## config.mk

```make
export PLATFORM = ihp-sg13g2
export DESIGN_NAME = max_unpooling_flat
export DESIGN_NICKNAME = d
export VERILOG_FILES = /design/src/rtl/max_unpooling_if.sv /design/src/rtl/max_unpooling.sv /design/src/flat_wrapper.sv
export SDC_FILE = /design/constraint.sdc
export NUM_CORES = 1
export LEC_CHECK = 0
export BUFFER_PORTS_ARGS = -buffer_cell sg13g2_buf_2
export CORE_AREA = 18 18 115 142
export DETAILED_ROUTE_END_ITERATION = 8
export DIE_AREA = 0 0 133 160
export GPL_ROUTABILITY_DRIVEN = 0
export PLACE_DENSITY = 0.84
export SLEW_MARGIN = 40
export SYNTH_ARGS = -nofsm -noshare
export SYNTH_HDL_FRONTEND = slang
export SYNTH_SLANG_ARGS = --single-unit
```

## constraint.sdc

```tcl
create_clock -name clk -period 1.2 [get_ports clk]
set_input_delay 0.24 -clock clk [delete_from_list [all_inputs] [get_ports clk]]
set_output_delay 0.24 -clock clk [all_outputs]
set_load 0.1 [all_outputs]
```

## src/rtl/max_unpooling_if.sv

```systemverilog
// Handshake bundle for the max_unpooling block: the pooled-value input stream
// (value + argmax tag) and the reconstructed-pixel output stream.
interface max_unpooling_if #(
    parameter int DATA_W = 4
);
    logic              in_valid;
    logic              in_ready;
    logic [DATA_W-1:0] in_data;
    logic [1:0]        in_idx;
    logic              out_valid;
    logic              out_ready;
    logic [DATA_W-1:0] out_data;
    logic              out_last;

    modport master (
        output in_valid, in_data, in_idx, out_ready,
        input  in_ready, out_valid, out_data, out_last
    );

    modport slave (
        input  in_valid, in_data, in_idx, out_ready,
        output in_ready, out_valid, out_data, out_last
    );
endinterface

```

## src/rtl/max_unpooling.sv

```systemverilog
// Streaming 2x2 max-unpooling: four pooled beats (value + argmax position) are
// scattered into a 4x4 frame buffer, then the 16 pixels are emitted row-major.
// Optional build macro UNPOOL_NEAREST_EN: nearest-neighbour fill of the whole
// window instead of argmax scatter (handshake and timing unchanged).
module max_unpooling #(
    parameter int DATA_W = 4
) (
    input  logic             clk,
    input  logic             rst_n,
    max_unpooling_if.slave   bus,
    output logic             busy
);
    typedef enum logic {
        LOAD = 1'b0,
        EMIT = 1'b1
    } state_t;

    state_t            state_q, state_d;
    logic [1:0]        win_q;
    logic [3:0]        pix_q;
    logic              in_ready_q;
    logic              out_valid_q;
    logic [DATA_W-1:0] frame_q [16];
    logic              in_fire;
    logic              out_fire;

    // Buffer address of sub-cell `sub` (row offset in bit 1, column in bit 0)
    // inside quadrant `win`: row = {win[1], sub[1]}, col = {win[0], sub[0]}.
    function automatic logic [3:0] cell_index(input logic [1:0] win,
                                              input logic [1:0] sub);
        return {win[1], sub[1], win[0], sub[0]};
    endfunction

    // Value written into one sub-cell of the current window.
    function automatic logic [DATA_W-1:0] cell_value(input logic [1:0]        sub,
                                                     input logic [DATA_W-1:0] data,
                                                     input logic [1:0]        idx);
`ifdef UNPOOL_NEAREST_EN
        logic [1:0] unused_sel;
        unused_sel = sub ^ idx;
        return (unused_sel == unused_sel) ? data : '0;
`else
        return (sub == idx) ? data : '0;
`endif
    endfunction

    assign in_fire  = bus.in_valid & in_ready_q;
    assign out_fire = out_valid_q & bus.out_ready;

    // Next-state: LOAD leaves on the 4th accept, EMIT leaves on the 16th transfer.
    always_comb begin
        state_d = state_q;
        case (state_q)
            LOAD: if (in_fire && win_q == 2'd3) state_d = EMIT;
            EMIT: if (out_fire && pix_q == 4'd15) state_d = LOAD;
            default: state_d = LOAD;
        endcase
    end

    // State, registered handshake flags and the window/pixel counters.
    always_ff @(posedge clk or negedge rst_n) begin
        if (!rst_n) begin
            state_q     <= LOAD;
            in_ready_q  <= 1'b0;
            out_valid_q <= 1'b0;
            win_q       <= 2'd0;
            pix_q       <= 4'd0;
        end else begin
            state_q     <= state_d;
            in_ready_q  <= (state_d == LOAD);
            out_valid_q <= (state_d == EMIT);
            if (in_fire) win_q <= win_q + 2'd1;
            if (out_fire) pix_q <= pix_q + 4'd1;
        end
    end

    // Each accepted beat rewrites all four cells of its window, so no frame clear is needed.
    always_ff @(posedge clk or negedge rst_n) begin
        if (!rst_n) begin
            for (int i = 0; i < 16; i++) frame_q[i] <= '0;
        end else if (in_fire) begin
            for (int s = 0; s < 4; s++)
                frame_q[cell_index(win_q, 2'(s))] <= cell_value(2'(s), bus.in_data, bus.in_idx);
        end
    end

    assign bus.in_ready  = in_ready_q;
    assign bus.out_valid = out_valid_q;
    assign bus.out_data  = frame_q[pix_q];
    assign bus.out_last  = (pix_q == 4'd15);
    assign busy          = (state_q == EMIT) | (win_q != 2'd0);
endmodule

```

## src/flat_wrapper.sv

```systemverilog
// flat-port wrapper written by rule: the top's interface ports become plain ports
module max_unpooling_flat 
#(
    parameter int DATA_W = 4
)
  (clk, rst_n, busy, bus_in_valid, bus_in_data, bus_in_idx, bus_out_ready, bus_in_ready, bus_out_valid, bus_out_data, bus_out_last);
  max_unpooling_if #(.DATA_W(DATA_W)) bus_i ();
  input  logic clk;
  input  logic rst_n;
  output logic busy;
  input wire logic [$bits(bus_i.in_valid)-1:0] bus_in_valid;
  input wire logic [$bits(bus_i.in_data)-1:0] bus_in_data;
  input wire logic [$bits(bus_i.in_idx)-1:0] bus_in_idx;
  input wire logic [$bits(bus_i.out_ready)-1:0] bus_out_ready;
  output wire logic [$bits(bus_i.in_ready)-1:0] bus_in_ready;
  output wire logic [$bits(bus_i.out_valid)-1:0] bus_out_valid;
  output wire logic [$bits(bus_i.out_data)-1:0] bus_out_data;
  output wire logic [$bits(bus_i.out_last)-1:0] bus_out_last;
  assign bus_i.in_valid = bus_in_valid;
  assign bus_i.in_data = bus_in_data;
  assign bus_i.in_idx = bus_in_idx;
  assign bus_i.out_ready = bus_out_ready;
  assign bus_in_ready = bus_i.in_ready;
  assign bus_out_valid = bus_i.out_valid;
  assign bus_out_data = bus_i.out_data;
  assign bus_out_last = bus_i.out_last;
  max_unpooling #(.DATA_W(DATA_W)) u_core (.clk(clk), .rst_n(rst_n), .bus(bus_i), .busy(busy));
endmodule
```

# Yosys cells after proc, flatten, opt, wreduce, memory -nomap -nowiden
# Cells that the tools add are included.
# word_totals
register_bits	72
input_bits	10
wordCells	76
# op_classes
reduce_logical	8
eq_ne	5
order_cmp	9
mux	22
n_bitwise	10
addsub	2
# op_table
op	count
$bwmux 64	4
$demux 4 s4	4
$mux 4	10
$ge 5x5->1 const B	5
$not 4->5	5
$lt 5x1->1 const B	4
$bmux 4 s4	1
$logic_and 1x1->1	6
$add 4x1->4 const B	1
$eq 2x2->1 const A	2
$eq 4x4->1 const B	1
$add 2x1->2 const B	1
$and 1x1->1	2
$eq 1x2->1 const A	1
$eq 2x2->1 const B	1
$logic_not 2->1	1
$mux 1	2
$not 1->1	2
$pmux 1 s2	1
$reduce_bool 2->1	1
$or 1x1->1	1

# Depth between registers and ports, before layout
# Gate-level depths: netlist (run 1).
# logic_depth
ltp_word	9
ltp_mapped	7
mapped_depth_nobuf	5

# Worst setup path before layout (run 1)
# No wires, ideal clock.
# synth_path
path_kind	flip-flop to output port
from	register u_core.pix_q[0]
to	output port bus_out_data[2]
path_slack_ns	-0.458
path_stages_with_launch	8
arrival_time_ns	1.418
cell_sequence	dfrbpq_1 -> buf_8 -> buf_8 -> mux2_1 -> nor2_1 -> nor3_1 -> a21oi_1 -> o21ai_1
# synth_between
elab_chain_len	4
# synth_rtl
item	line_no	text
start: declaration	max_unpooling.sv:20	logic [3:0] pix_q;
start signal: assignment	max_unpooling.sv:73	if (out_fire) pix_q <= pix_q + 4'd1;
$not 4->5 (not written as such)	max_unpooling.sv:89	assign bus.out_data = frame_q[pix_q];
$bmux 4 s4	max_unpooling.sv:89	
$mux 4 (not written as such) (2 in series)	max_unpooling.sv:89	
end: declaration	flat_wrapper.sv:17	output wire logic [$bits(bus_i.out_data)-1:0] bus_out_data;
# No other way between the ends. The select of a mux whose other input is x is not followed.

# Worst setup path after layout (run 1)
# layout_path
from	register u_core.pix_q[0]
to	output port bus_out_data[1]
# The elaborated chain is that of the path after synthesis.

==> impl_metrics.csv, run 1 <==
group,metric,value,unit
outcome,status,"finished with violations",
outcome,violations,"max-fanout violations, negative setup slack",
synth,synth.most_common_cell,"dfrbpq_1",
floorplan,die_h,160,µm
detailed_routing,wl,10.4,mm
floorplan,start_util,53.8,%
worst_setup_path,slowest_stage,"mux4_1",
power,power_density,1340,nW/µm²
global_routing,track_usage,7.08,%
detailed_routing,vias,2404,
detailed_routing,wire_per_inst,28.7,µm
detailed_routing,drc,0,
worst_setup_path,startpoint_type,"flop",
cts,cts_hold_buf,0,
floorplan,die-area,21300,µm²
global_routing,grt_pass1_wl,16.3,mm
timing,fin_crit,1580,ps
placed_design,post-place-ws,-103,ps
cts,cts_tree,"done",
placed_design,port_buffers,17,
synth,avgSynthCellArea,22.0,µm²
timing,fmax,634,MHz
worst_setup_path,worstPathRequired,960,ps
worst_setup_path,crit_arrival,1340,ps
timing,worst_slack,-378,ps
synth,syn_nets,295,
cts,clock_latency,340,ps
timing,slew_violations,0,
global_routing,grt_overflow_total,0,
detailed_routing,dr_wl_metal4,204,µm
timing,clock-skew-final,4.68,ps
synth,yosysTopAreaCell,"dfrbpq_1",
timing,report.final.hold_viol_count,0,
detailed_routing,wl_metal2,6.07,mm
worst_setup_path,cp_max_fo,5,
floorplan,fp.dieW,133,µm
detailed_routing,via_per_inst,6.62,
worst_setup_path,path_cells,"buf_1 > buf_8 > mux4_1 > mux4_1 > buf_16",
synth,seq_area_frac_synth,56.2,%
detailed_routing,final_antenna_net_count,0,
power,p_leak,328,nW
cells_and_area,final_layout_size_suffix_gt1_share,21.2,%
global_routing,grt_max_degree,17,
timing,drv_fanout,1,
detailed_routing,firstDrtPassIters,4,
cts,cts_buffer_depth,2,
worst_hold_path,hp-class,"primary input to flop",
cells_and_area,syn2layout_area_growth,17.9,%
cts,clk_pin_slew,30,ps
run,drv_cap,0,
synth,synth_top_cells_by_area,"dfrbpq_1 56%, mux2_1 9.2%, mux4_1 9.1%",
worst_setup_path,cp-end-kind,"output port",
worst_setup_path,critPathBufInv,3,
detailed_routing,drt_iter0_drc,126,
synth,synth_cell_types,27,
cts,root_buffer,"buf_4",
floorplan,coreArea,11700,µm²
floorplan,io_pins,18,
power,irDropWorstVdd,0.0130,V
timing,worst_hold_slack,105,ps
cells_and_area,nets,360,
global_routing,grt_pass1_vias,2410,
synth,synth_top_area_share,56.2,%
timing,rsz0062_at_grt,"true",
timing,period_share,131,%
timing,worst_pin_slew,231,ps
synth,synthCells,285,
worst_setup_path,crit_family,"multiplexers",
synth,synth_common_cells,"72 x dfrbpq_1, 52 x nand2_1, 35 x o21ai_1",
cts,cts_buffers,17,
floorplan,num_rows,32,
worst_setup_path,cp_slowest_stage_delay,250,ps
worst_setup_path,cp_common_cell,"mux4_1",
cts,h-tree-depth,4,
cts,cts.sinks,72,
power,finalPower,0.00993,W
placed_design,dpl.hpwl,7.55,mm
timing,relSlewSlack,90.8,%
synth,synth-seq-cells,72,
worst_setup_path,criticalPathCategory,"flop to output port",
detailed_routing,wl_metal3,4.12,mm
global_routing,antenna_found_initial,0,
cells_and_area,antennaDiodeCount,0,
synth,syn_area,6280,µm²
synth,ys_warn_count,1,
floorplan,tap_cells,0,
timing,setup_viol,5,
synth,dominantRegCellSynth,"dfrbpq_1",
==> repair_timing <==
item,4_1_cts,5_1_grt
pin swaps,4,2
setup buffers,2,2
endpoints found under the setup margin,5,6
gates resized for setup,13,9
==> worst paths after layout <==
kind	startpoint	to	slack [ps]	depth (start not counted)
setup / recovery	u_core.pix_q[0]	bus_out_data[1]	-380	5
hold / removal	bus_in_valid	u_core.win_q[0]	110	3
setup reg to reg	u_core.win_q[0]	u_core.frame_q[20]	110	4
hold reg to reg	u_core.frame_q[58]	u_core.frame_q[58]	290	2
max in group asynchronous	rst_n	u_core.frame_q[5]	700	3
min in group asynchronous	rst_n	u_core.frame_q[28]	130	1
==> metal layers <==
| metal | track usage, % | up-vias | part of all wire, % |
|---|---|---|---|
| Metal3 | 10.0 | 49 | 40 |
| Metal5 | 0 | - | 0.23 |
| Metal4 | 0 | 2 | 2.0 |
| Metal1 | - | 1208 | - |
| Metal2 | 19.4 | 1145 | 58 |
==> cell type report <==
class | count | area, µm²
inverters | 4 | 21.8
clock buffers | 24 | 443
fillers | 532 | 4270
repair buffers | 63 | 846
multi-input cells | 192 | 2510
clock inverters | 8 | 43.5
flip-flops and latches | 72 | 3530
==> tightest hold or removal path: cells and delay by family <==
kind | cells | cell delay, ps
xor gates and xnor gates | 1 | 60
buffers and inverters | 1 | 60
and+or+nand+nor | 1 | 50
==> report_power, final <==
| group | internal [W] | total, W | switching [W] |
|---|---|---|---|
| registers | 0.00447 | 0.00486 | 0.000386 |
| clock network | 0.00109 | 0.00177 | 0.000682 |
| logic | 0.00186 | 0.00329 | 0.00143 |
==> logic make-up (layout without fill, tap and decap cells) <==
logic type	after synthesis	after routing	share of synthesized area [%]
flops	72	72	56.2
xor+xnor	6	6	1.39
simple gates	94	94	12.1
compound gates	39	39	5.69
buf+inv	21	99	4.36
mux	53	53	20.3
==> stage by stage <==
stage | std cells | utilization (%) | setup TNS, ps | area [µm²]
floorplan | 285 | - | -645 | 6310
global route | 363 | 63.4 | -2010 | 7400
CTS | 362 | 63.0 | -1660 | 7360
finish | 363 | 63.4 | -1570 | 7400
detailed placement | 328 | 58.2 | -335 | 6790
global placement | 328 | 58.2 | -230 | 6790
==> flip-flops by register name (all words and copies together) (netlist names) <==
name / cells
u_core.pix_q: 4
u_core.bus.in_ready: 1
u_core.win_q: 2
u_core.state_q: 1
u_core.frame_q: 64
==> cell usage in the layout, fill, tap and decap left out, types with 4 or more instances in the layout <==
| master | n |
|---|---|
| dfrbpq_1 | 68 |
| nand2_1 | 51 |
| o21ai_1 | 35 |
| mux2_1 | 32 |
| buf_1 | 32 |
| buf_8 | 24 |
| buf_2 | 21 |
| and2_1 | 19 |
| mux4_1 | 15 |
| inv_1 | 12 |
| mux2_2 | 6 |
| nor2_2 | 5 |
| nor2_1 | 5 |
| buf_4 | 5 |
| buf_16 | 5 |
| xnor2_1 | 4 |
| dfrbpq_2 | 4 |
Note: power is estimated with default switching activity, not from simulation.
==> run 2: changes to the inputs <==
--- a/config.mk
+++ b/config.mk
@@ -6,11 +6,12 @@
 export NUM_CORES = 1
 export LEC_CHECK = 0
 export BUFFER_PORTS_ARGS = -buffer_cell sg13g2_buf_2
-export CORE_AREA = 18 18 115 142
+export CORE_AREA = 18 18 126 129
 export DETAILED_ROUTE_END_ITERATION = 8
-export DIE_AREA = 0 0 133 160
+export DIE_AREA = 0 0 144 147
 export GPL_ROUTABILITY_DRIVEN = 0
-export PLACE_DENSITY = 0.84
+export PLACE_DENSITY = 0.85
+export RECOVER_POWER = 100
 export SLEW_MARGIN = 40
 export SYNTH_ARGS = -nofsm -noshare
 export SYNTH_HDL_FRONTEND = slang
==> run 2 against run 1 <==
- the flow still finishes with violations (max-fanout violations, negative setup slack)
- setup slack got worse by 0.51 ps
- register-to-register slack hardly changed
- critical path depth stayed put
- first-iteration DRC count grew 100%
- core utilization down 0.53 points
- clock-buffer cell count unchanged
- critical endpoint is now bus_out_data[0]
- highest routed layer is now Metal4
==> impl_metrics.csv, run 2 (synthesis results as in run 1) <==
group,metric,value,unit
cells_and_area,multiInputGateArea,2490,µm²
cells_and_area,final_common_cell,"dfrbpq_1",
cells_and_area,nets,369,
power,power_density,1350,nW/µm²
cts,cts.sinks,72,
worst_setup_path,startpoint_type,"flop",
power,p_leak,333,nW
cts,cts_buffer_depth,2,
cells_and_area,antennaDiodeCount,0,
detailed_routing,via_per_inst,6.72,
timing,worst_slack,-378,ps
placed_design,placed_area,6780,µm²
cts,cts_hold_buf,0,
power,irDropWorstVdd,0.00986,V
power,switching_share,25.5,%
floorplan,die_h,147,µm
worst_setup_path,crit_arrival,1340,ps
detailed_routing,drc,0,
cells_and_area,largest-register,"u_core.frame_q",
placed_design,dpl.hpwl,7.47,mm
worst_setup_path,critPathBufInv,3,
global_routing,track_usage,7.63,%
cells_and_area,largest_reg_flops,64,
timing,setup_viol,5,
global_routing,grt_max_degree,17,
global_routing,grt_overflow_total,0,
floorplan,tap_cells,0,
worst_setup_path,cp_slowest_stage_delay,240,ps
power,netSwitchingPower,0.00255,W
cells_and_area,final_cells,372,
timing,worst_pin_slew,294,ps
cells_and_area,top_regs,"u_core.frame_q x64, u_core.pix_q x4, u_core.win_q x2",
timing,relSlewSlack,88.3,%
worst_setup_path,cp-end-kind,"output port",
run,drv_cap,0,
detailed_routing,wl,11.2,mm
power,p_seq_share,48.9,%
worst_setup_path,cp_max_fo,4,
power,pwr-share-clk,17.7,%
timing,slew_violations,0,
timing,fin_crit,1580,ps
worst_setup_path,criticalPathCategory,"flop to output port",
cells_and_area,final_cell_mix,"67 x dfrbpq_1, 52 x nand2_1, 44 x buf_1, 35 x o21ai_1, 32 x mux2_1",
cts,clock_latency,340,ps
worst_setup_path,cp_common_cell,"mux4_1",
cells_and_area,design_area,7410,µm²
timing,rsz0062_at_grt,"true",
floorplan,num_rows,29,
cts,cts_tree,"done",
timing,clock-skew-final,6.54,ps
detailed_routing,drt_iter0_drc,252,
detailed_routing,final_antenna_net_count,0,
floorplan,die-area,21200,µm²
timing,drv_fanout,1,
detailed_routing,wire_per_inst,30.2,µm
worst_setup_path,slowest_stage,"mux4_1",
timing,report.final.hold_viol_count,0,
floorplan,fp.dieW,144,µm
detailed_routing,vias,2501,
worst_hold_path,hp-class,"primary input to flop",
cells_and_area,final_core_util,62.9,%
floorplan,io_pins,18,
cts,cts_buffers,17,
global_routing,grt_pass1_vias,2557,
power,internal_power,0.00742,W
cells_and_area,syn2layout_area_growth,18.0,%
global_routing,grt_pass1_wl,17.6,mm
outcome,status,"finished with violations",
worst_setup_path,worstPathRequired,960,ps
outcome,violations,"max-fanout violations, negative setup slack",
timing,fmax,634,MHz
placed_design,dp_cells,332,
cells_and_area,final_layout_size_suffix_gt1_share,19.1,%
detailed_routing,firstDrtPassIters,4,
cts,root_buffer,"buf_4",
cts,clk_pin_slew,30,ps
timing,period_share,132,%
floorplan,coreArea,11800,µm²
cts,h-tree-depth,4,
cells_and_area,register_area,3540,µm²
cells_and_area,nFillCells,545,
global_routing,antenna_found_initial,0,
worst_setup_path,crit_family,"multiplexers",
worst_setup_path,path_cells,"buf_1 > buf_8 > mux4_1 > mux4_1 > buf_16",
floorplan,start_util,53.3,%
power,combPwrFrac,33.3,%
placed_design,port_buffers,17,
==> run 2: power groups by stage <==
stage               registers [W]  clock network, W  logic (W)
floorplan                 0.00480                 0    0.00224
global placement          0.00486                 0    0.00299
detailed placement        0.00488                 0    0.00305
CTS                       0.00488           0.00179    0.00320
global route              0.00495           0.00189    0.00350
finish                    0.00488           0.00177    0.00332
==> run 2: path summary, 6_finish.rpt <==
kind                       slack (ps)                  to  cells past startpoint         startpoint
max                              -380     bus_out_data[0]                      5    u_core.pix_q[0]
min                               140  u_core.frame_q[20]                      3     bus_in_data[0]
max reg2reg                       110  u_core.frame_q[16]                      4    u_core.win_q[0]
min reg2reg                       290   u_core.frame_q[2]                      2  u_core.frame_q[2]
max in group asynchronous         440  u_core.frame_q[51]                      3              rst_n
min in group asynchronous         330  u_core.frame_q[26]                      2              rst_n
==> run 2: repair_timing <==
action,in CTS,in global routing
setup endpoints to repair,5,6
pin swaps,1,5
setup buffers,2,6
resized for setup,14,5
cloned,0,0
==> run 2: per-stage QoR <==
| step | hold WS [ps] | setup TNS [ps] | worst slack, ps | power [W] |
|---|---|---|---|---|
| 2_1_floorplan | 262 | -645 | -420 | 0.00704 |
| 3_3_place_gp | 272 | -114 | -47.1 | 0.00785 |
| 3_5_place_dp | 276 | -157 | -60.4 | 0.00793 |
| 4_1_cts | 102 | -1560 | -381 | 0.00987 |
| 5_1_grt | 137 | -1970 | -474 | 0.0103 |
| 6_report | 143 | -1580 | -378 | 0.00997 |
==> run 2: final cells by class <==
class / count / share of cell area [%]
clock inverters: 8 / 0.588
inverters: 4 / 0.294
repair buffers: 72 / 11.8
clock buffers: 24 / 5.97
flip-flops and latches: 72 / 47.7
multi-input cells: 192 / 33.7
==> run 2: per-layer routing <==
layer   share of wire, %  track usage [%]  vias up  wire [µm]
Metal3                43             11.6       93       4830
Metal4               5.0            0.111        0        561
Metal2                52             20.0     1181       5820
Metal5                 0                0        -          0
Metal1                 -                -     1227          -
==> run 2: worst reg2reg max path, stage delays in order (launching register included) <==
cell and delay (ps):
dfrbpq_1 230, nand3_1 180, or2_2 240, buf_1 170
o21ai_1 130
==> run 3: changes to the inputs <==
--- a/config.mk
+++ b/config.mk
@@ -6,11 +6,14 @@
 export NUM_CORES = 1
 export LEC_CHECK = 0
 export BUFFER_PORTS_ARGS = -buffer_cell sg13g2_buf_2
-export CORE_AREA = 18 18 126 129
+export CELL_PAD_IN_SITES_DETAIL_PLACEMENT = 0
+export CELL_PAD_IN_SITES_GLOBAL_PLACEMENT = 1
+export CORE_AREA = 18 18 129 132
+export CTS_BUF_LIST = sg13g2_buf_8
 export DETAILED_ROUTE_END_ITERATION = 8
-export DIE_AREA = 0 0 144 147
+export DIE_AREA = 0 0 147 150
 export GPL_ROUTABILITY_DRIVEN = 0
-export PLACE_DENSITY = 0.85
+export PLACE_DENSITY = 0.92
 export RECOVER_POWER = 100
 export SLEW_MARGIN = 40
 export SYNTH_ARGS = -nofsm -noshare
==> run 3 against run 2 <==
- the flow still finishes with violations (max-fanout violations, negative setup slack)
- non-clock buffer count fell by 9
- sequential power about the same
- worst hold slack improved by 110 ps
- critical path depth rose by 2
- first-iteration DRC count down 42%
- register-to-register slack improved by 30 ps
- critical endpoint is now bus_out_data[2]
- largest power group unchanged
- critical path type unchanged
- global-route usage decreased by 0.88 points
- flip-flop and latch count unchanged
==> impl_metrics.csv, run 3 (synthesis results as in run 1) <==
group,metric,value,unit
detailed_routing,wire_per_inst,27.7,µm
cts,clk_pin_slew,30,ps
floorplan,coreArea,12100,µm²
placed_design,dpl.hpwl,7.55,mm
worst_hold_path,hp-start,"bus_in_valid",
floorplan,fp.dieW,147,µm
timing,clock-skew-final,4.13,ps
worst_setup_path,path_cells,"buf_8 > mux2_1 > nor2_2 > nor3_2 > a21oi_1 > o21ai_1 > buf_16",
cells_and_area,final_core_util,60.2,%
floorplan,die-area,22100,µm²
power,p_leak,358,nW
timing,rsz0062_at_grt,"true",
timing,fmax,685,MHz
cts,root_buffer,"buf_8",
cts,cts.sinks,72,
outcome,violations,"max-fanout violations, negative setup slack",
global_routing,grt_overflow_total,0,
timing,worst_pin_slew,285,ps
cells_and_area,design_area,7290,µm²
detailed_routing,final_antenna_net_count,0,
worst_setup_path,rr_endpoint,"u_core.frame_q[20]",
cells_and_area,top_regs,"u_core.frame_q x64, u_core.pix_q x4, u_core.win_q x2",
global_routing,antenna_found_initial,0,
timing,slew_violations,0,
worst_setup_path,ff2ff_path_depth,5,
worst_setup_path,cp_max_fo,5,
worst_hold_path,min_delay_worst_endpoint,"u_core.win_q[0]",
cells_and_area,largest-register,"u_core.frame_q",
floorplan,io_pins,18,
detailed_routing,drc,0,
worst_setup_path,startpoint_type,"flop",
detailed_routing,drt_iter0_drc,147,
run,drv_cap,0,
detailed_routing,via_per_inst,6.33,
detailed_routing,vias,2299,
timing,period_share,122,%
detailed_routing,wl,10.1,mm
worst_setup_path,r2r-start,"u_core.win_q[0]",
floorplan,die_h,150,µm
cts,h-tree-depth,4,
timing,setup_viol,4,
worst_setup_path,slowest_stage,"o21ai_1",
cells_and_area,antennaDiodeCount,0,
timing,worst_slack,-259,ps
global_routing,grt_pass1_vias,2474,
cells_and_area,nFillCells,571,
global_routing,grt_pass1_wl,16.2,mm
cts,cts_hold_buf,0,
cells_and_area,nets,360,
floorplan,tap_cells,0,
placed_design,port_buffers,17,
global_routing,grt_max_degree,17,
cts,clock_latency,230,ps
placed_design,placed_area,6780,µm²
timing,tns,-1020,ps
power,irDropWorstVdd,0.0115,V
timing,fin_crit,1460,ps
worst_setup_path,criticalPathCategory,"flop to output port",
worst_hold_path,hp-class,"primary input to flop",
cts,cts_buffers,17,
timing,relSlewSlack,88.6,%
detailed_routing,firstDrtPassIters,4,
worst_hold_path,min_path_cells,3,
cells_and_area,syn2layout_area_growth,16.1,%
outcome,status,"finished with violations",
worst_setup_path,worstPathRequired,960,ps
global_routing,track_usage,6.75,%
worst_setup_path,cp-end-kind,"output port",
cells_and_area,register_area,3540,µm²
timing,report.final.hold_viol_count,0,
cells_and_area,multiInputGateArea,2490,µm²
cts,cts_buffer_depth,2,
cells_and_area,final_cell_mix,"67 x dfrbpq_1, 52 x nand2_1, 35 x o21ai_1, 32 x mux2_1, 31 x buf_1",
worst_setup_path,ff2ff_setup_slack,140,ps
worst_setup_path,crit_arrival,1220,ps
cts,cts_tree,"done",
cells_and_area,final_layout_size_suffix_gt1_share,18.5,%
worst_setup_path,cp_slowest_stage_delay,220,ps
floorplan,num_rows,29,
floorplan,start_util,51.9,%
cells_and_area,largest_reg_flops,64,
timing,drv_fanout,1,
power,power_density,1330,nW/µm²
cells_and_area,final_common_cell,"dfrbpq_1",
placed_design,post-place-ws,-64.6,ps
run 3: changes by cell type in the layout (fill, tap and decap cells not counted), sizes merged:
cell | previous run | this run
buf | 96 | 80
inv | 12 | 19
run 3: cell type report:
class	instances	share of cell area (%)
clock inverters	15	1.12
inverters	4	0.299
repair buffers	63	10.4
clock buffers	17	5.50
flip-flops and latches	72	48.5
multi-input cells	192	34.2
run 3: per-layer routing:
layer   global-route usage [%]  wire [µm]  vias to the layer above
Metal1                       -          -                     1211
Metal2                    17.6       5380                     1048
Metal4                       0        231                        0
Metal5                       0          0                        -
Metal3                    10.3       4440                       40
run 3: critical path, delay by kind of cell (launching register included):
family / cells / cell delay, ps
AOI/OAI and AO/OA: 2 / 270
DFF: 1 / 210
and+or+nand+nor: 2 / 140
muxes: 1 / 140
buffers and inverters: 2 / 240
run 3: worst max-delay path by stage:
stage | cells past startpoint | from | slack, ps | end
after detailed placement | 7 | u_core.pix_q[0] | -60 | bus_out_data[2]
final | 7 | u_core.pix_q[0] | -260 | bus_out_data[2]
after global placement | 7 | u_core.pix_q[0] | -40 | bus_out_data[2]
after CTS | 7 | u_core.pix_q[0] | -280 | bus_out_data[2]
after global routing | 7 | u_core.pix_q[0] | -340 | bus_out_data[2]
after floorplan | 7 | u_core.pix_q[0] | -420 | bus_out_data[2]
run 3: what timing repair did:
action                                  in CTS  in global routing
setup buffers                                1                  0
gates resized for setup                      7                  4
gates cloned                                 0                  0
endpoints found under the setup margin       5                  5
pin swaps                                    3                  1
run 3: metrics by stage:
step / std cells / total power (W) / hold WS (ps)
floorplan: 285 / 0.00704 / 262
global placement: 330 / 0.00788 / 272
detailed placement: 330 / 0.00793 / 278
CTS: 363 / 0.00975 / 215
global route: 363 / 0.0101 / 251
finish: 363 / 0.00972 / 255
run 3: report_power, final:
group / internal [W] / switching [W]
registers: 0.00448 / 0.000377
logic: 0.00176 / 0.00137
clock network: 0.00107 / 0.000672
